<file path="config.mk">
export PLATFORM = ihp-sg13g2
export DESIGN_NAME = bcd2seg_mux_flat
export DESIGN_NICKNAME = d
export VERILOG_FILES = /design/src/rtl/bcd2seg_mux_if.sv /design/src/rtl/bcd2seg_mux.sv /design/src/flat_wrapper.sv
export SDC_FILE = /design/constraint.sdc
export NUM_CORES = 1
export LEC_CHECK = 0
export BUFFER_PORTS_ARGS = -buffer_cell sg13g2_buf_4
export CORE_MARGIN = 20
export CORE_UTILIZATION = 40
export DETAILED_ROUTE_END_ITERATION = 12
export GPL_ROUTABILITY_DRIVEN = 0
export GPL_TIMING_DRIVEN = 0
export HOLD_SLACK_MARGIN = 0.12
export SETUP_SLACK_MARGIN = 0.05
export SLEW_MARGIN = 20
export SYNTH_ARGS = -nofsm -noshare
export SYNTH_HDL_FRONTEND = slang
export SYNTH_SLANG_ARGS = --single-unit
</file>
<file path="constraint.sdc">
create_clock -name clk -period 1.8 [get_ports clk]
set_input_delay 0.09 -clock clk [delete_from_list [all_inputs] [get_ports clk]]
set_output_delay 0.09 -clock clk [all_outputs]
set_load 0.02 [all_outputs]
</file>
<file path="src/rtl/bcd2seg_mux_if.sv">
// bcd2seg_mux_if: load/digit inputs and segment/anode/error outputs of the
// two-digit multiplexed 7-segment driver.
interface bcd2seg_mux_if;
    logic       load;
    logic [3:0] uni;
    logic [3:0] dec;
    logic [6:0] seg;
    logic [1:0] an;
    logic       err;

    modport master (output load, output uni, output dec,
                    input  seg,  input  an,  input  err);
    modport slave  (input  load, input  uni, input  dec,
                    output seg,  output an,  output err);
endinterface

</file>
<file path="src/rtl/bcd2seg_mux.sv">
// bcd2seg_mux: latches a two-digit BCD value and scans it onto a multiplexed
// 7-segment display with a programmable dwell time and an inter-digit
// blanking gap. Optional macro LEADING_ZERO_BLANK_EN darkens a tens digit of 0.
module bcd2seg_mux #(
    parameter int unsigned SCAN_DIV  = 50000,
    parameter int unsigned BLANK_CYC = 16,
    parameter int unsigned CNT_W     = 16
) (
    input  logic          clk,
    input  logic          rst,
    bcd2seg_mux_if.slave  bus
);

    localparam logic [CNT_W-1:0] SCAN_LAST  = CNT_W'(SCAN_DIV - 1);
    localparam logic [CNT_W-1:0] BLANK_LAST = CNT_W'((BLANK_CYC == 0) ? 0 : BLANK_CYC - 1);
    localparam bit               HAS_BLANK  = (BLANK_CYC != 0);

    typedef enum logic [1:0] {
        U_ON  = 2'd0,
        BLK_U = 2'd1,
        T_ON  = 2'd2,
        BLK_T = 2'd3
    } state_t;

    state_t           state, state_nx;
    logic [CNT_W-1:0] cnt, cnt_nx;
    logic             run;
    logic [3:0]       uni_q, dec_q;
    logic [6:0]       seg_q, seg_nx;
    logic [1:0]       an_q, an_nx;
    logic             err_q;

    // BCD digit to gfedcba segment pattern; non-BCD shows a dash
    function automatic logic [6:0] seg_decode(input logic [3:0] d);
        logic [6:0] s;
        case (d)
            4'd0:    s = 7'h3F;
            4'd1:    s = 7'h06;
            4'd2:    s = 7'h5B;
            4'd3:    s = 7'h4F;
            4'd4:    s = 7'h66;
            4'd5:    s = 7'h6D;
            4'd6:    s = 7'h7D;
            4'd7:    s = 7'h07;
            4'd8:    s = 7'h7F;
            4'd9:    s = 7'h6F;
            default: s = 7'h40;
        endcase
        return s;
    endfunction

    // Next state/counter; the first edge after reset enters U_ON without advancing
    always_comb begin
        state_nx = state;
        cnt_nx   = cnt + CNT_W'(1);
        if (!run) begin
            state_nx = U_ON;
            cnt_nx   = '0;
        end else begin
            case (state)
                U_ON: if (cnt == SCAN_LAST) begin
                    state_nx = HAS_BLANK ? BLK_U : T_ON;
                    cnt_nx   = '0;
                end
                BLK_U: if (cnt == BLANK_LAST) begin
                    state_nx = T_ON;
                    cnt_nx   = '0;
                end
                T_ON: if (cnt == SCAN_LAST) begin
                    state_nx = HAS_BLANK ? BLK_T : U_ON;
                    cnt_nx   = '0;
                end
                BLK_T: if (cnt == BLANK_LAST) begin
                    state_nx = U_ON;
                    cnt_nx   = '0;
                end
                default: begin
                    state_nx = U_ON;
                    cnt_nx   = '0;
                end
            endcase
        end
    end

    // Output decode for the state being entered, using the currently latched digits
    always_comb begin
        an_nx  = 2'b00;
        seg_nx = 7'h00;
        case (state_nx)
            U_ON: begin
                an_nx  = 2'b01;
                seg_nx = seg_decode(uni_q);
            end
            T_ON: begin
`ifdef LEADING_ZERO_BLANK_EN
                if (dec_q != 4'd0) begin
                    an_nx  = 2'b10;
                    seg_nx = seg_decode(dec_q);
                end
`else
                an_nx  = 2'b10;
                seg_nx = seg_decode(dec_q);
`endif
            end
            default: begin
                an_nx  = 2'b00;
                seg_nx = 7'h00;
            end
        endcase
    end

    // State, counter, digit latches and registered outputs
    always_ff @(posedge clk or negedge rst) begin
        if (!rst) begin
            state <= U_ON;
            cnt   <= '0;
            run   <= 1'b0;
            uni_q <= 4'd0;
            dec_q <= 4'd0;
            seg_q <= 7'h00;
            an_q  <= 2'b00;
            err_q <= 1'b0;
        end else begin
            state <= state_nx;
            cnt   <= cnt_nx;
            run   <= 1'b1;
            seg_q <= seg_nx;
            an_q  <= an_nx;
            err_q <= (uni_q > 4'd9) | (dec_q > 4'd9);
            if (bus.load) begin
                uni_q <= bus.uni;
                dec_q <= bus.dec;
            end
        end
    end

    assign bus.seg = seg_q;
    assign bus.an  = an_q;
    assign bus.err = err_q;

endmodule

</file>
<file path="src/flat_wrapper.sv">
// flat-port wrapper written by rule: the top's interface ports become plain ports
module bcd2seg_mux_flat 
#(
    parameter int unsigned SCAN_DIV  = 50000,
    parameter int unsigned BLANK_CYC = 16,
    parameter int unsigned CNT_W     = 16
)
  (clk, rst, bus_load, bus_uni, bus_dec, bus_seg, bus_an, bus_err);
  bcd2seg_mux_if bus_i ();
  input  logic clk;
  input  logic rst;
  input wire logic [$bits(bus_i.load)-1:0] bus_load;
  input wire logic [$bits(bus_i.uni)-1:0] bus_uni;
  input wire logic [$bits(bus_i.dec)-1:0] bus_dec;
  output wire logic [$bits(bus_i.seg)-1:0] bus_seg;
  output wire logic [$bits(bus_i.an)-1:0] bus_an;
  output wire logic [$bits(bus_i.err)-1:0] bus_err;
  assign bus_i.load = bus_load;
  assign bus_i.uni = bus_uni;
  assign bus_i.dec = bus_dec;
  assign bus_seg = bus_i.seg;
  assign bus_an = bus_i.an;
  assign bus_err = bus_i.err;
  bcd2seg_mux #(.SCAN_DIV(SCAN_DIV), .BLANK_CYC(BLANK_CYC), .CNT_W(CNT_W)) u_core (.clk(clk), .rst(rst), .bus(bus_i));
endmodule
</file>
<file path="ihp-sg13g2_excerpts/config.mk">
# Excerpt of ihp-sg13g2/config.mk
# The design's config.mk overrides what is set with ?=.
export DONT_USE_CELLS += \
sg13g2_lgcp_1 \
sg13g2_sighold \
sg13g2_slgcp_1 \
sg13g2_dfrbp_2
export IO_PLACER_V ?= Metal2
export IO_PLACER_H ?= Metal3
export CORE_MARGIN ?= 17.5
export PLACE_DENSITY ?= 0.65
export MIN_ROUTING_LAYER    ?= Metal2
export MAX_ROUTING_LAYER    ?= Metal5
</file>
<file path="ihp-sg13g2_excerpts/tech.lef">
# Excerpt of ihp-sg13g2/lef/sg13g2_tech.lef
LAYER Metal1
  TYPE ROUTING ;
  DIRECTION HORIZONTAL ;
  PITCH 0.42 ;
  WIDTH 0.16 ;
END Metal1
LAYER Metal2
  TYPE ROUTING ;
  DIRECTION VERTICAL ;
  PITCH 0.48 ;
  WIDTH 0.20 ;
END Metal2
LAYER Metal3
  TYPE ROUTING ;
  DIRECTION HORIZONTAL ;
  PITCH 0.42 ;
  WIDTH 0.20 ;
END Metal3
LAYER Metal4
  TYPE ROUTING ;
  DIRECTION VERTICAL ;
  PITCH 0.48 ;
  WIDTH 0.20 ;
END Metal4
LAYER Metal5
  TYPE ROUTING ;
  DIRECTION HORIZONTAL ;
  PITCH 0.42 ;
  WIDTH 0.20 ;
END Metal5
# Excerpt of ihp-sg13g2/lef/sg13g2_stdcell.lef
SITE CoreSite
  CLASS CORE ;
  SIZE 0.48 BY 3.78 ;
END CoreSite
</file>
<file path="ihp-sg13g2_excerpts/setRC.tcl">
# Excerpt of ihp-sg13g2/setRC.tcl
# kohm/um and pF/um, for estimates until the routed wires are extracted.
set_layer_rc -layer Metal2 -resistance 2.53519E-03 -capacitance 1.69121E-04
set_layer_rc -layer Metal3 -resistance 1.54329E-03 -capacitance 1.82832E-04
set_layer_rc -layer Metal4 -resistance 6.31424E-04 -capacitance 1.66454E-04
set_layer_rc -layer Metal5 -resistance 6.84051E-04 -capacitance 8.57431E-05
set_wire_rc -signal -resistance 2.07259E-03 -capacitance 1.73072E-04
set_wire_rc -clock -resistance 2.48603E-03 -capacitance 1.44812E-04
</file>
<file path="ihp-sg13g2_excerpts/cells.lib">
/* An excerpt, not the whole library; the values are those that the flow read. Cells: for some kinds
   of gate, the type with the most total area after synthesis (run 1). It also covers part of the
   worst setup path after layout (run 1). Some of that path's arcs have their delay table, in full.
   Everything else is left out. */
/* ihp-sg13g2/lib/sg13g2_stdcell_typ_1p20V_25C.lib */
library (sg13g2_stdcell_typ_1p20V_25C) {
  delay_model : table_lookup;
  capacitive_load_unit (1,pf);
  leakage_power_unit : "1pW";
  time_unit : "1ns";
  voltage_unit : "1V";
  input_threshold_pct_fall : 50;
  input_threshold_pct_rise : 50;
  nom_temperature : 25;
  nom_voltage : 1.2;
  output_threshold_pct_fall : 50;
  output_threshold_pct_rise : 50;
  slew_lower_threshold_pct_fall : 20;
  slew_lower_threshold_pct_rise : 20;
  slew_upper_threshold_pct_fall : 80;
  slew_upper_threshold_pct_rise : 80;
  operating_conditions (sg13g2_stdcell_typ_1p20V_25C) {
    process : 1;
    temperature : 25;
    voltage : 1.2;
  }
  lu_table_template (TIMING_DELAY_7x7ds1) {
    variable_1 : input_net_transition;
    variable_2 : total_output_net_capacitance;
  }
  cell (sg13g2_a21oi_1) {
    area : 9.072;
    pin (Y) {
      direction : "output";
      function : "!((A1*A2)+B1)";
      timing () {
        related_pin : "A2";
        timing_sense : negative_unate;
        timing_type : combinational;
        cell_rise (TIMING_DELAY_7x7ds1) {
          index_1 ("0.0186, 0.0966, 0.174, 0.3294, 0.6408, 1.263, 2.5074");
          index_2 ("0.001, 0.0234, 0.039, 0.0648, 0.108, 0.18, 0.3");
          values ( \
            "0.0549455, 0.186451, 0.276798, 0.42621, 0.675843, 1.09195, 1.7847", \
            "0.0831245, 0.219637, 0.310125, 0.459486, 0.709508, 1.12567, 1.81979", \
            "0.100136, 0.247476, 0.338835, 0.488364, 0.738427, 1.15533, 1.84734", \
            "0.12236, 0.296557, 0.393826, 0.546295, 0.796906, 1.21322, 1.90683", \
            "0.149599, 0.375366, 0.487611, 0.654506, 0.914106, 1.33362, 2.02739", \
            "0.180584, 0.486707, 0.627909, 0.826543, 1.11728, 1.56075, 2.26428", \
            "0.221985, 0.635455, 0.826465, 1.08257, 1.43728, 1.94731, 2.70578" \
          );
        }
      }
    }
    pin (A1) {
      direction : "input";
      capacitance : 0.00301392;
    }
    pin (A2) {
      direction : "input";
      capacitance : 0.00304949;
    }
    pin (B1) {
      direction : "input";
      capacitance : 0.00287829;
    }
  }
  cell (sg13g2_dfrbpq_1) {
    area : 48.9888;
    cell_leakage_power : 510.516;
    pin (Q) {
      direction : "output";
      function : "IQ";
      timing () {
        related_pin : "CLK";
        timing_sense : non_unate;
        timing_type : rising_edge;
        cell_rise (TIMING_DELAY_7x7ds1) {
          index_1 ("0.0186, 0.0966, 0.174, 0.3294, 0.6408, 1.263, 2.5074");
          index_2 ("0.001, 0.0234, 0.039, 0.0648, 0.108, 0.18, 0.3");
          values ( \
            "0.156312, 0.221556, 0.264872, 0.336742, 0.456284, 0.655461, 0.98727", \
            "0.193883, 0.259702, 0.303134, 0.374646, 0.494267, 0.693571, 1.02603", \
            "0.219552, 0.28525, 0.328671, 0.400172, 0.519756, 0.718981, 1.05283", \
            "0.258003, 0.323679, 0.367198, 0.438686, 0.558207, 0.75734, 1.0894", \
            "0.313349, 0.378983, 0.422406, 0.494019, 0.613563, 0.812697, 1.14462", \
            "0.389671, 0.455303, 0.498808, 0.570266, 0.689911, 0.889149, 1.22102", \
            "0.492522, 0.55849, 0.601935, 0.673454, 0.793027, 0.992345, 1.32417" \
          );
        }
      }
    }
    pin (CLK) {
      direction : "input";
      capacitance : 0.00276968;
    }
    pin (D) {
      direction : "input";
      capacitance : 0.00141962;
    }
    pin (RESET_B) {
      direction : "input";
      capacitance : 0.00508666;
    }
    ff (IQ,IQN) {
      clear : "RESET_B'";
      clocked_on : "CLK";
      next_state : "D";
    }
  }
  cell (sg13g2_nand2_1) {
    area : 7.2576;
    cell_leakage_power : 81.2456;
    pin (Y) {
      direction : "output";
      function : "!(A*B)";
    }
    pin (A) {
      direction : "input";
      capacitance : 0.00288593;
    }
    pin (B) {
      direction : "input";
      capacitance : 0.00297812;
    }
  }
  cell (sg13g2_nor2_1) {
    area : 7.2576;
    cell_leakage_power : 82.9235;
    pin (Y) {
      direction : "output";
      function : "!(A+B)";
    }
    pin (A) {
      direction : "input";
      capacitance : 0.00304068;
    }
    pin (B) {
      direction : "input";
      capacitance : 0.00291906;
    }
  }
  cell (sg13g2_o21ai_1) {
    area : 9.072;
    cell_leakage_power : 126.64;
    pin (Y) {
      direction : "output";
      function : "!((A1+A2)*B1)";
    }
    pin (A1) {
      direction : "input";
      capacitance : 0.00337155;
    }
    pin (A2) {
      direction : "input";
      capacitance : 0.0033406;
    }
    pin (B1) {
      direction : "input";
      capacitance : 0.00320963;
    }
  }
}
</file>
; ---- Word-level counts from Yosys, hierarchy flattened
; Memory sizes are Yosys's and may differ from the RTL's.
; Cells that the tools add are included.
[word_totals]
ff_bits = 37
rom_bits = 224
input_bits = 11
out_inout_bits = 10
wordCells = 36
memories = 2
[memory_table]
columns = name, depth, word_bits, rd, rd_ports_with_merged_regs, write_ports, line
row1 = (name not given), 16, 7, 1, 0, 0, bcd2seg_mux.sv:36  ; case (d)
row2 = (name not given), 16, 7, 1, 0, 0, bcd2seg_mux.sv:36
[op_classes]
addsub = 1
order_cmp = 2
eq_ne = 6
muxes = 12
n_bitwise = 1
n_reduce_logical = 4
[op_table]
columns = op, count
row1 = 16-bit two-way mux, 3
row2 = 16-bit one-hot mux with 2 select lines, 1
row3 = "16-bit by 1-bit adder with 16-bit output, second input constant", 1
row4 = "16-bit == test, second input constant", 1
row5 = "16-bit by 4-bit == test with 1-bit output, second input constant", 1
row6 = 7-bit one-hot mux with 2 select lines, 1
row7 = 2-bit two-way mux, 5
row8 = "4-bit > comparator, second input constant", 2
row9 = 2-bit one-hot mux with 4 select lines, 1
row10 = "2-bit == test, second input constant", 3
row11 = 2-bit zero test, 2
row12 = 2-bit one-hot mux with 2 select lines, 1
row13 = 2-bit OR reduction, 2
row14 = "2-bit by 1-bit == test with 1-bit output, second input constant", 1
row15 = 1-bit OR, 1

; ---- Logic depth before layout (Yosys ltp)
; Gate-level depths: netlist (run 1).
[depth]
ltp_word = 6
ltp_mapped = 7

; ---- Worst setup path before layout (run 1)
; OpenSTA, ideal clock, no wires.
[synth_timing]
path_type = register to register
from = reg u_core.cnt[0]
to = reg u_core.seg_q[0], in the netlist u_core.bus.seg[0]
setup_time_ps = 123
arrival_ps = 1073
required_time_ps = 1677
slack_ps = 604
path_stages_with_launch = 8
path_cell_list = dfrbpq_1 -> and4_1 -> buf_2 -> nand3_1 -> nand2b_2 -> a221oi_1 -> buf_2 -> o21ai_1
[synth_between]
elab_chain_len = 6
elab_cells_between_ends = 11
classes_between = eq/ne (3) / mux (7) / reduce/logical (1)
[synth_rtl]
columns = element, line
row1 = start: declaration, bcd2seg_mux.sv:26  ; logic [CNT_W-1:0] cnt, cnt_nx;
row2 = start signal: assignment, bcd2seg_mux.sv:125  ; cnt <= cnt_nx;
row3 = 16-bit by 4-bit == test with 1-bit output / 16-bit == test (equally long branches), --
row4 = 2-bit two-way mux (on tied branches), --
row5 = 2-bit one-hot mux with 4 select lines *, bcd2seg_mux.sv:60  ; case (state)
row6 = 2-bit two-way mux *, bcd2seg_mux.sv:56  ; if (!run) begin
row7 = 2-bit == test / 2-bit zero test (equally long branches), bcd2seg_mux.sv:89  ; case (state_nx)
row8 = 7-bit one-hot mux with 2 select lines *, bcd2seg_mux.sv:89
row9 = via u_core.seg_nx[0], bcd2seg_mux.sv:29  ; logic [6:0] seg_q, seg_nx;
row10 = end signal: assignment, bcd2seg_mux.sv:127  ; seg_q <= seg_nx;
row11 = end: declaration, bcd2seg_mux.sv:29
; Mark *: on every way through the listed nets, which the timed path passes. The rest lies on a longest branch.
; A chain may end at the register's enable or synchronous reset.

; ---- Worst setup path after layout (run 1)
[layout_timing]
from = reg u_core.cnt[0]
to = reg u_core.cnt[15]
[layout_between]
elab_chain_len = 4
elab_cells_between_ends = 7
classes_between = add/sub (1) / eq/ne (2) / mux (4)
[layout_rtl]
columns = element, line
row1 = "16-bit by 1-bit adder with 16-bit output, or another cell as far along", bcd2seg_mux.sv:55  ; cnt_nx = cnt + CNT_W'(1);
row2 = 16-bit two-way mux (on tied branches), --
row3 = 16-bit one-hot mux with 2 select lines *, bcd2seg_mux.sv:60
row4 = 16-bit two-way mux *, bcd2seg_mux.sv:56
row5 = via u_core.cnt_nx[15], bcd2seg_mux.sv:26
; Marked as above.

; ---- Cells and area after synthesis (run 1), for the excerpt's cell types
[synth_cells_by_type]
columns = cell, count, area_um2
row1 = dfrbpq_1, 37, 1812.6
row2 = o21ai_1, 22, 199.6
row3 = nor2_1, 23, 166.9
row4 = nand2_1, 22, 159.7
row5 = a21oi_1, 5, 45.4
row6 = types not in the excerpt (20), 83, 909.0
row7 = total, 192, 3293.1

; ---- Slew, load and delay along the final worst setup path (run 1)
; Extracted parasitics: loads include the wires, and delays are computed at the effective capacitance, not at the whole load.
[layout_path_start]
path_type = register to register
launch_clk_at_ns = 0.2190
[layout_path_arcs]
columns = cell, pins, edges, input_wire_delay_ns, input_slew_ns, output_load_pF, cell_delay_ns
row1 = dfrbpq_1, CLK->Q, rise->rise, 0.0000, 0.0414, 0.0248, 0.2365
row2 = nand4_1, D->Y, rise->fall, 0.0002, 0.1066, 0.0164, 0.2362
row3 = nor4_2, B->Y, fall->rise, 0.0002, 0.2094, 0.0183, 0.2610
row4 = nand4_1, D->Y, rise->fall, 0.0001, 0.2180, 0.0162, 0.2633
row5 = or3_1, C->X, fall->fall, 0.0003, 0.2129, 0.0038, 0.1829
row6 = a21oi_1, A2->Y, fall->rise, 0.0000, 0.0401, 0.0030, 0.0744
[layout_capture]
arrival_ns = 1.4740
required_time_ns = 1.8880
slack_ns = 0.4139

==> run summary, run 1 <==
WS Path Type - register to register
Req. time, crit path - 1.89 ns
CTS resizes - 0
Actual slew at the worst max-slew pin - 0.258 ns
GRT overflow - 0
Largest net degree at the start of global routing - 9
Most frequent cells in the layout - 37 x dfrbpq_1, 29 x buf_4, 23 x nor2_1
# DRC - 0
Power Dens Cells - 434 nW/um2
Yosys top cell area share - 0.550
Core footprint - 7850 um2
Maximum clock path buffer count - 2
Gate Count Post-Synth - 192
Later-pin clock latency in the skew report - 0.22 ns
CP Max Fanout - 6
WHS - 0.237 ns
Synth Area per Inst - 17.2 um2
Outcome - completed
Most used DFF post-synth - dfrbpq_1
Hold Violations, Final - 0
Die Ht - 131 um
CP arrival - 1.47 ns
Sequential area share after synthesis - 0.550
Global-route wire length before repair - 7.93 mm
Synth top area cells - dfrbpq_1 55%, o21ai_1 6.1%, nor2_1 5.1%
Cell variety after synth - 25
VDD IR max - 3.12 mV
Initial core utilization - 0.420
Max-slew headroom - 0.897
Routed len/inst - 20.3 um
Leading area contributor after synthesis - dfrbpq_1
Filler cell count - 451
Area after DPL - 3660 um2
Max-fanout violation count - 0
IO buf count - 20
CTS sink count - 37
Final instance area - 4000 um2
DRT antenna net count - 0
Max cap viols - 0
Die area - 17100 um2
Well Taps - 0
Tcrit/Tclk final - 0.770
Reg-to-Reg End - u_core.cnt[15]$_DFF_PN0_
Die Wd - 131 um
Most common cell after layout, fill and taps aside - dfrbpq_1
Peak Freq - 721 MHz
LEAKAGE - 262 nW
Critical path launch point type - register
RSZ-0062 raised after global routing - no
Setup TNS - 0 ns
Area growth syn-to-layout - 21.4%
Slew Viols, Final - 0
Crit end category - register
Post-layout power - 0.00174 W
Hpwl dp - 3.65 mm
Worst Skew - 0.00604 ns
Drt first-iter violations - 37
Synth Warn # - 1
Register bit total from synthesis - 37
Layout cell share with drive strength beyond 1 - 0.134
Site Rows - 23
# diodes - 0
GRT Util Overall - 0.0423
Final min period - 1.39 ns
Syn nets - 203
Clock transition at the registers of the reported paths - 0.04 ns
Reg2reg path depth - 5
DR vias - 1394
CTS buffer count - 9
FF-to-FF setup slack - 0.41 ns
Vias in the first global route - 1428
Vias per cell - 5.67
Setup violators final - 0
Total Nets Final - 256
Initial antenna violation count - 0
Type of the tightest min-delay check - input pin to async pin
Top Ports - 21
CTS Root Buffer Type - buf_4
CTS tree - built
Cell area after synthesis - 3290 um2
Htree depth - 3
Worst r2r src - u_core.cnt[0]$_DFF_PN0_
Final WL - 4.99 mm
First-pass iteration count of the detailed router - 3
## power by group
group,internal (W),switching [W],total (W)
sequential,0.00116,0.0000198,0.00118
combinational,0.0000960,0.0000876,0.000184
clock,0.000188,0.000189,0.000378
## critical path, cell delays in order (launching register included)
cell	delay (ns)
dfrbpq_1	0.24
nand4_1	0.24
nor4_2	0.26
nand4_1	0.26
or3_1	0.18
a21oi_1	0.07
## worst max path at each step
| stage | from | slack, ns | depth (start not counted) | to |
|---|---|---|---|---|
| after detailed placement | u_core.cnt[0]$_DFF_PN0_ | 0.42 | 5 | u_core.cnt[15]$_DFF_PN0_ |
| after global placement | u_core.cnt[0]$_DFF_PN0_ | 0.43 | 5 | u_core.cnt[15]$_DFF_PN0_ |
| after CTS | u_core.cnt[0]$_DFF_PN0_ | 0.40 | 5 | u_core.cnt[15]$_DFF_PN0_ |
| after global routing | u_core.cnt[0]$_DFF_PN0_ | 0.27 | 5 | u_core.cnt[15]$_DFF_PN0_ |
| after floorplan | u_core.cnt[0]$_DFF_PN0_ | 0.60 | 7 | u_core.bus.seg[0]$_DFF_PN0_ |
| final | u_core.cnt[0]$_DFF_PN0_ | 0.41 | 5 | u_core.cnt[15]$_DFF_PN0_ |
## per-layer routing
metal   wire length [um]  GRT usage
Metal3              2370     0.0752
Metal2              2540     0.0963
Metal5                 0          0
Metal4                85          0
## synthesized netlist by cell type (2+ instances only)
| cell | count |
|---|---|
| xor2_1 | 9 |
| buf_1 | 5 |
| nor2_1 | 23 |
| buf_2 | 2 |
| nor4_1 | 3 |
| xnor2_1 | 10 |
| nor2b_1 | 3 |
| mux2_1 | 5 |
| o21ai_1 | 22 |
| a21oi_1 | 5 |
| nand2b_1 | 3 |
| and3_1 | 2 |
| nand4_1 | 7 |
| nand2_1 | 22 |
| dfrbpq_1 | 37 |
| nand3_1 | 13 |
| inv_1 | 11 |
| nor3_1 | 3 |
## stage by stage
step,util,std cells,setup WS (ns)
CTS,0.510,246,0.404
detailed placement,0.466,222,0.425
floorplan,-,192,0.604
global route,0.510,246,0.267
finish,0.510,246,0.414
global placement,0.457,212,0.429
## sequential cells by signal, indices dropped and copies added (netlist names)
register	count
u_core.bus.err	1
u_core.bus.seg	7
u_core.bus.an	2
u_core.state	2
u_core.cnt	16
u_core.dec_q	4
u_core.uni_q	4
u_core.run	1
## timing repair
action	4_1_cts	5_1_grt
setup buffers	0	0
hold endpoints to repair	8	0
hold buffers	12	0
## cells by family after synthesis
family	share of synthesized area
buffers and inverters	0.0347
xor gates and xnor gates	0.0837
AOI/OAI and AO/OA	0.0788
other	0.00220
and+or+nand+nor	0.223
DFF	0.550
muxes	0.0275
## cell type report
| type | count | area [um2] | area share |
|---|---|---|---|
| Buffer | 7 | 54.4 | 0.0136 |
| Clock buffer | 9 | 131 | 0.0327 |
| Clock inverter | 3 | 16.3 | 0.00408 |
| Inverter | 11 | 59.9 | 0.0150 |
| Multi-Input combinational cell | 136 | 1360 | 0.340 |
| Sequential cell | 37 | 1810 | 0.453 |
| Tie cell | 1 | 7.26 | 0.00181 |
| Timing Repair Buffer | 42 | 559 | 0.140 |
(Power assumes the default switching activity.)
==> run 2: changes to the inputs <==
==> constraint.sdc (replaced) <==
create_clock -name clk -period 1.3 [get_ports clk]
set_input_delay 0.065 -clock clk [delete_from_list [all_inputs] [get_ports clk]]
set_output_delay 0.065 -clock clk [all_outputs]
set_load 0.02 [all_outputs]
==> run 2 against run 1 <==
  * Utilization grew 2.7 points
  * Setup slack worse by 0.33 ns
  * Final cell count up 7.3%
  * Combinational power grew 43%
  * Sequential share of layout area is 1.9 points lower
  * Clock power up 39%
  * Critical path type is now input pin to register
  * First-iteration DRC count up 24%
  * Design area rose by 5.2%
==> run summary, run 2 (synthesis gave the netlist of run 1 again) <==
Outcome - completed
Hold Violations, Final - 0 (unchanged)
Metal4 WL - 133 um (+56%)
Critical path launch point type - input pin
Htree depth - 3 (unchanged)
Max cap viols - 0 (unchanged)
Most common cell after layout, fill and taps aside - buf_1
Tcrit/Tclk final - 0.933
Area growth syn-to-layout - 27.8%
Max-fanout violation count - 0 (unchanged)
Slowest cell on crit path - dlygate4sd3_1
Worst r2r src - u_core.cnt[0]$_DFF_PN0_
CTS Root Buffer Type - buf_4
CTS tree - built
Final min period - 1.21 ns
Vias in the first global route - 1449 (+1.5%)
Maximum clock path buffer count - 2 (unchanged)
Max reg flops - 16 (unchanged)
Post-Layout Cell Count - 264 (+7.3%)
Crit end category - register
WHS - 0.210 ns (-0.0265 ns)
Area of the multi-input gates - 1400 um2 (+3.2%)
Global-route wire length before repair - 8.13 mm (+2.4%)
CP Max Fanout - 1 (-5)
Reg2reg path depth - 7 (+2)
Total Nets Final - 274 (+7.0%)
CP cell instances - dlygate4sd3_1, buf_4, nand2_1, dlygate4sd3_1, o21ai_1, dlygate4sd3_1
WS Path Type - input pin to register
Max-slew headroom - 0.908 (+0.0105)
Setup WS post-layout - 0.0873 ns (-0.327 ns)
First-pass iteration count of the detailed router - 4 (+1)
Power Dens Cells - 575 nW/um2 (+32%)
Filler cell count - 448 (-0.67%)
GRT overflow - 0 (unchanged)
Hpwl dp - 3.65 mm (unchanged)
# diodes - 0 (unchanged)
Slew Viols, Final - 0 (unchanged)
CP arrival - 1.32 ns (-0.15 ns)
RSZ-0062 raised after global routing - yes
Top Ports - 21 (unchanged)
DR vias - 1494 (+7.2%)
Pre-CTS setup slack - -0.0751 ns (-0.500 ns)
Setup violators final - 0 (unchanged)
Final core area utilization - 0.536 (+0.0266)
Peak Freq - 825 MHz
Reg-to-Reg End - u_core.bus.seg[1]$_DFF_PN0_
Area after DPL - 3660 um2 (unchanged)
LEAKAGE - 250 nW (-4.5%)
Die area - 17100 um2 (unchanged)
Die Ht - 131 um (unchanged)
Initial antenna violation count - 0 (unchanged)
Register Area - 1830 um2 (+0.80%)
Core footprint - 7850 um2 (unchanged)
Later-pin clock latency in the skew report - 0.22 ns (about the same)
Req. time, crit path - 1.41 ns (-0.48 ns)
Final instance area - 4210 um2 (+5.2%)
Worst Skew - 0.00629 ns (+0.000250 ns)
Crit-path max cell delay - 0.38 ns (+0.12 ns)
Vias per cell - 5.66 (-0.13%)
Layout cell share with drive strength beyond 1 - 0.186 (+0.0515)
Final WL - 5.31 mm (+6.3%)
CTS sink count - 37 (unchanged)
Type of the tightest min-delay check - input pin to async pin
# DRC - 0 (unchanged)
GRT Util Overall - 0.0432 (+0.000881)
Clock transition at the registers of the reported paths - 0.04 ns (about the same)
Largest Register - u_core.cnt
Actual slew at the worst max-slew pin - 0.232 ns (-0.0263 ns)
Inst Count DP - 222 (unchanged)
FF-to-FF setup slack - 0.10 ns (-0.31 ns)
Cell mode on critical path - dlygate4sd3_1
WL Metal2 - 2.75 mm (+8.3%)
Initial core utilization - 0.420 (unchanged)
Well Taps - 0 (unchanged)
Largest net degree at the start of global routing - 9 (unchanged)
IO buf count - 20 (unchanged)
CTS buffer count - 9 (unchanged)
VDD IR max - 4.33 mV (+39%)
Routed len/inst - 20.1 um (-0.94%)
Metal3 routed WL - 2.42 mm (+2.4%)
Drt first-iter violations - 46 (+24%)
Site Rows - 23 (unchanged)
Most frequent cells in the layout - 30 x buf_1, 29 x buf_4, 29 x dfrbpq_1
DRT antenna net count - 0 (unchanged)
Die Wd - 131 um (unchanged)
[run 2: per-layer routing]
metal | GRT usage | vias up | share of wire
Metal5 | 0 | - | 0
Metal1 | - | 816 | -
Metal2 | 0.101 | 652 | 0.52
Metal4 | 0 | 0 | 0.025
Metal3 | 0.0750 | 26 | 0.46
[run 2: final cells by class]
class                           count  share of cell area
Buffer                              7              0.0168
Clock buffer                        9              0.0310
Clock inverter                      3             0.00388
Inverter                           11              0.0142
Multi-Input combinational cell    136               0.333
Sequential cell                    37               0.434
Tie cell                            1             0.00172
Timing Repair Buffer               60               0.165
[run 2: repair_timing]
action                                  CTS  global route
hold buffers                             12             0
endpoints found under the hold margin     8             0
endpoints found under the setup margin   10            17
setup buffers                             4            14
gates cloned                              0             0
resized for setup                         5            11
pin swaps                                 2            11
[run 2: worst max path at each step]
stage / slack, ns / cells after the start / from / end
global placement: -0.07 / 5 / u_core.cnt[0]$_DFF_PN0_ / u_core.cnt[15]$_DFF_PN0_
detailed placement: -0.08 / 5 / u_core.cnt[0]$_DFF_PN0_ / u_core.cnt[15]$_DFF_PN0_
floorplan: 0.10 / 7 / u_core.cnt[0]$_DFF_PN0_ / u_core.bus.seg[0]$_DFF_PN0_
global route: 0.03 / 6 / u_core.cnt[9]$_DFF_PN0_ / u_core.bus.seg[0]$_DFF_PN0_
CTS: 0.06 / 7 / u_core.cnt[0]$_DFF_PN0_ / u_core.bus.seg[1]$_DFF_PN0_
finish: 0.09 / 6 / bus_uni[0] / u_core.uni_q[0]$_DFFE_PN0P_
[run 2: stage by stage]
stage                     power, W  setup TNS [ns]
after global placement     0.00187          -0.298
final                      0.00242               0
after CTS                  0.00243               0
after detailed placement   0.00188          -0.240
after global routing       0.00250               0
after floorplan            0.00177               0
[run 2: power breakdown]
group | switching (W) | internal [W]
Combinational | 0.000126 | 0.000138
Sequential | 0.0000257 | 0.00160
Clock | 0.000264 | 0.000261
[run 2: critical path, delay by kind of cell]
kind | cells | cell delay [ns]
AND/OR/NAND/NOR | 1 | 0.04
AO/OA/AOI/OAI | 1 | 0.03
buffers and inverters | 4 | 1.19
==> run 3: changes to the inputs <==
--- a/config.mk
+++ b/config.mk
@@ -10,7 +10,6 @@
 export CORE_UTILIZATION = 40
 export DETAILED_ROUTE_END_ITERATION = 12
 export GPL_ROUTABILITY_DRIVEN = 0
-export GPL_TIMING_DRIVEN = 0
 export HOLD_SLACK_MARGIN = 0.12
 export SETUP_SLACK_MARGIN = 0.05
 export SLEW_MARGIN = 20
==> run 3 against run 2 <==
  * Setup slack got worse by 0.042 ns
  * Clock-buffer cell count unchanged
  * Non-clock buffer count increased by 4
  * Utilization increased by 0.51 points
  * Worst hold slack got worse by 0.041 ns
  * Total power decreased by 0.64%
  * Sequential power about the same
  * Critical endpoint is now u_core.cnt[15]$_DFF_PN0_
==> run summary, run 3 (synthesis gave the netlist of run 1 again) <==
Global-route wire length before repair - 8.52 mm (+4.9%)
Vias per cell - 5.70 (+0.68%)
Total Nets Final - 278 (+1.5%)
Hpwl dp - 3.84 mm (+5.0%)
GRT overflow - 0 (unchanged)
Most frequent cells in the layout - 31 x dfrbpq_1, 30 x buf_1, 29 x buf_4
Die Wd - 131 um (unchanged)
Routed len/inst - 20.9 um (+4.0%)
Pre-CTS setup slack - 0.0301 ns (+0.105 ns)
Metal3 routed WL - 2.52 mm (+4.1%)
Post-layout power - 0.00240 W (-0.64%)
First-pass iteration count of the detailed router - 4 (unchanged)
Peak Freq - 797 MHz (-3.4%)
CTS sink count - 37 (unchanged)
Setup violators final - 0 (unchanged)
Later-pin clock latency in the skew report - 0.23 ns (about the same)
Most common cell after layout, fill and taps aside - dfrbpq_1
Vias in the first global route - 1495 (+3.2%)
Clock transition at the registers of the reported paths - 0.04 ns (about the same)
Critical path launch point type - register
Die area - 17100 um2 (unchanged)
Tcrit/Tclk final - 0.965 (+0.0325)
Well Taps - 0 (unchanged)
Metal4 WL - 73 um (-45%)
GRT Util Overall - 0.0454 (+0.00217)
Site Rows - 23 (unchanged)
Area growth syn-to-layout - 29.0%
Power Dens Cells - 566 nW/um2 (-1.6%)
Initial core utilization - 0.420 (unchanged)
Max-fanout violation count - 0 (unchanged)
Slew Viols, Final - 0 (unchanged)
Max reg flops - 16 (unchanged)
CP arrival - 1.35 ns (+0.03 ns)
Outcome - completed
Crit end category - register
Type of the tightest min-delay check - input pin to register
WS Path Type - register to register
CTS buffer count - 9 (unchanged)
DR vias - 1527 (+2.2%)
Initial antenna violation count - 0 (unchanged)
Worst Skew - 0.00454 ns (-0.00174 ns)
Filler cell count - 434 (-3.1%)
LEAKAGE - 252 nW (+0.73%)
Max-slew headroom - 0.901 (-0.00649)
Drt first-iter violations - 59 (+28%)
CP Max Fanout - 3 (+2)
Final WL - 5.60 mm (+5.5%)
CTS Root Buffer Type - buf_4
Largest Register - u_core.cnt
Setup WS post-layout - 0.0451 ns (-0.0422 ns)
RSZ-0062 raised after global routing - yes
Layout cell share with drive strength beyond 1 - 0.183 (-0.00277)
IO buf count - 20 (unchanged)
Final core area utilization - 0.541 (+0.00509)
Htree depth - 3 (unchanged)
Die Ht - 131 um (unchanged)
CTS tree - built
Max cap viols - 0 (unchanged)
Top Ports - 21 (unchanged)
# DRC - 0 (unchanged)
Core footprint - 7850 um2 (unchanged)
Actual slew at the worst max-slew pin - 0.248 ns (+0.0163 ns)
WL Metal2 - 3.01 mm (+9.2%)
DRT antenna net count - 0 (unchanged)
Maximum clock path buffer count - 2 (unchanged)
Hold Violations, Final - 0 (unchanged)
Req. time, crit path - 1.40 ns (about the same)
VDD IR max - 6.10 mV (+41%)
Largest net degree at the start of global routing - 9 (unchanged)
Final min period - 1.25 ns (+0.0422 ns)
# diodes - 0 (unchanged)
[run 3: cell types whose count changed in the layout (fill, tap and decap cells not counted), sizes merged]
cell | previous run | this run
buf | 64 | 66
dlygate4sd3 | 12 | 14
[run 3: worst paths after layout]
path,startpoint,endpoint,slack [ns],cells after the start
max,u_core.cnt[4]$_DFF_PN0_,u_core.cnt[15]$_DFF_PN0_,0.05,7
min,bus_load,u_core.uni_q[0]$_DFFE_PN0P_,0.17,4
min reg2reg,u_core.run$_DFF_PN0_,u_core.bus.seg[0]$_DFF_PN0_,0.33,2
max in group asynchronous,rst,u_core.cnt[15]$_DFF_PN0_,0.43,4
min in group asynchronous,rst,u_core.bus.seg[4]$_DFF_PN0_,0.41,2
max reg2reg,u_core.cnt[4]$_DFF_PN0_,u_core.cnt[15]$_DFF_PN0_,0.05,7
[run 3: stage by stage]
step | hold slack, ns | cell area, um2 | instances | TNS (ns)
detailed placement | 0.231 | 3710 | 230 | 0
global route | 0.157 | 4250 | 268 | -0.0672
floorplan | 0.161 | 3290 | 192 | 0
global placement | 0.232 | 3710 | 230 | 0
CTS | 0.156 | 4100 | 257 | 0
finish | 0.169 | 4250 | 268 | 0
[run 3: metal layers]
metal   global-route usage  share of wire  up-vias
Metal5                   0              0        -
Metal4                   0          0.013        0
Metal3              0.0786           0.45       10
Metal2               0.106           0.54      689
Metal1                   -              -      828
[run 3: repair_timing]
item	in CTS	in global routing
pin swaps	1	8
setup buffers	1	11
endpoints found under the setup margin	1	16
gates resized for setup	0	15
endpoints found under the hold margin	12	0
hold buffers	14	0
[run 3: power by group]
| part | switching [W] | internal, W |
|---|---|---|
| combinational | 0.000123 | 0.000137 |
| sequential | 0.0000287 | 0.00160 |
| clock | 0.000250 | 0.000260 |
[run 3: worst max-delay path, stage by stage (launching register included)]
cell and delay, ns:
dfrbpq_2 0.20, buf_8 0.07, nand4_1 0.10, buf_2 0.12
nor4_2 0.15, nand4_1 0.21, or3_1 0.20, a21oi_2 0.07
[run 3: final cells by class]
cell class                      instances  area, um2  share of cell area
Tie cell                                1       7.26             0.00171
Clock inverter                          3       16.3             0.00384
Clock buffer                            9        131              0.0308
Multi-Input combinational cell        136       1400               0.328
Timing Repair Buffer                   71        815               0.192
Sequential cell                        37       1820               0.429
Inverter                               11       59.9              0.0141
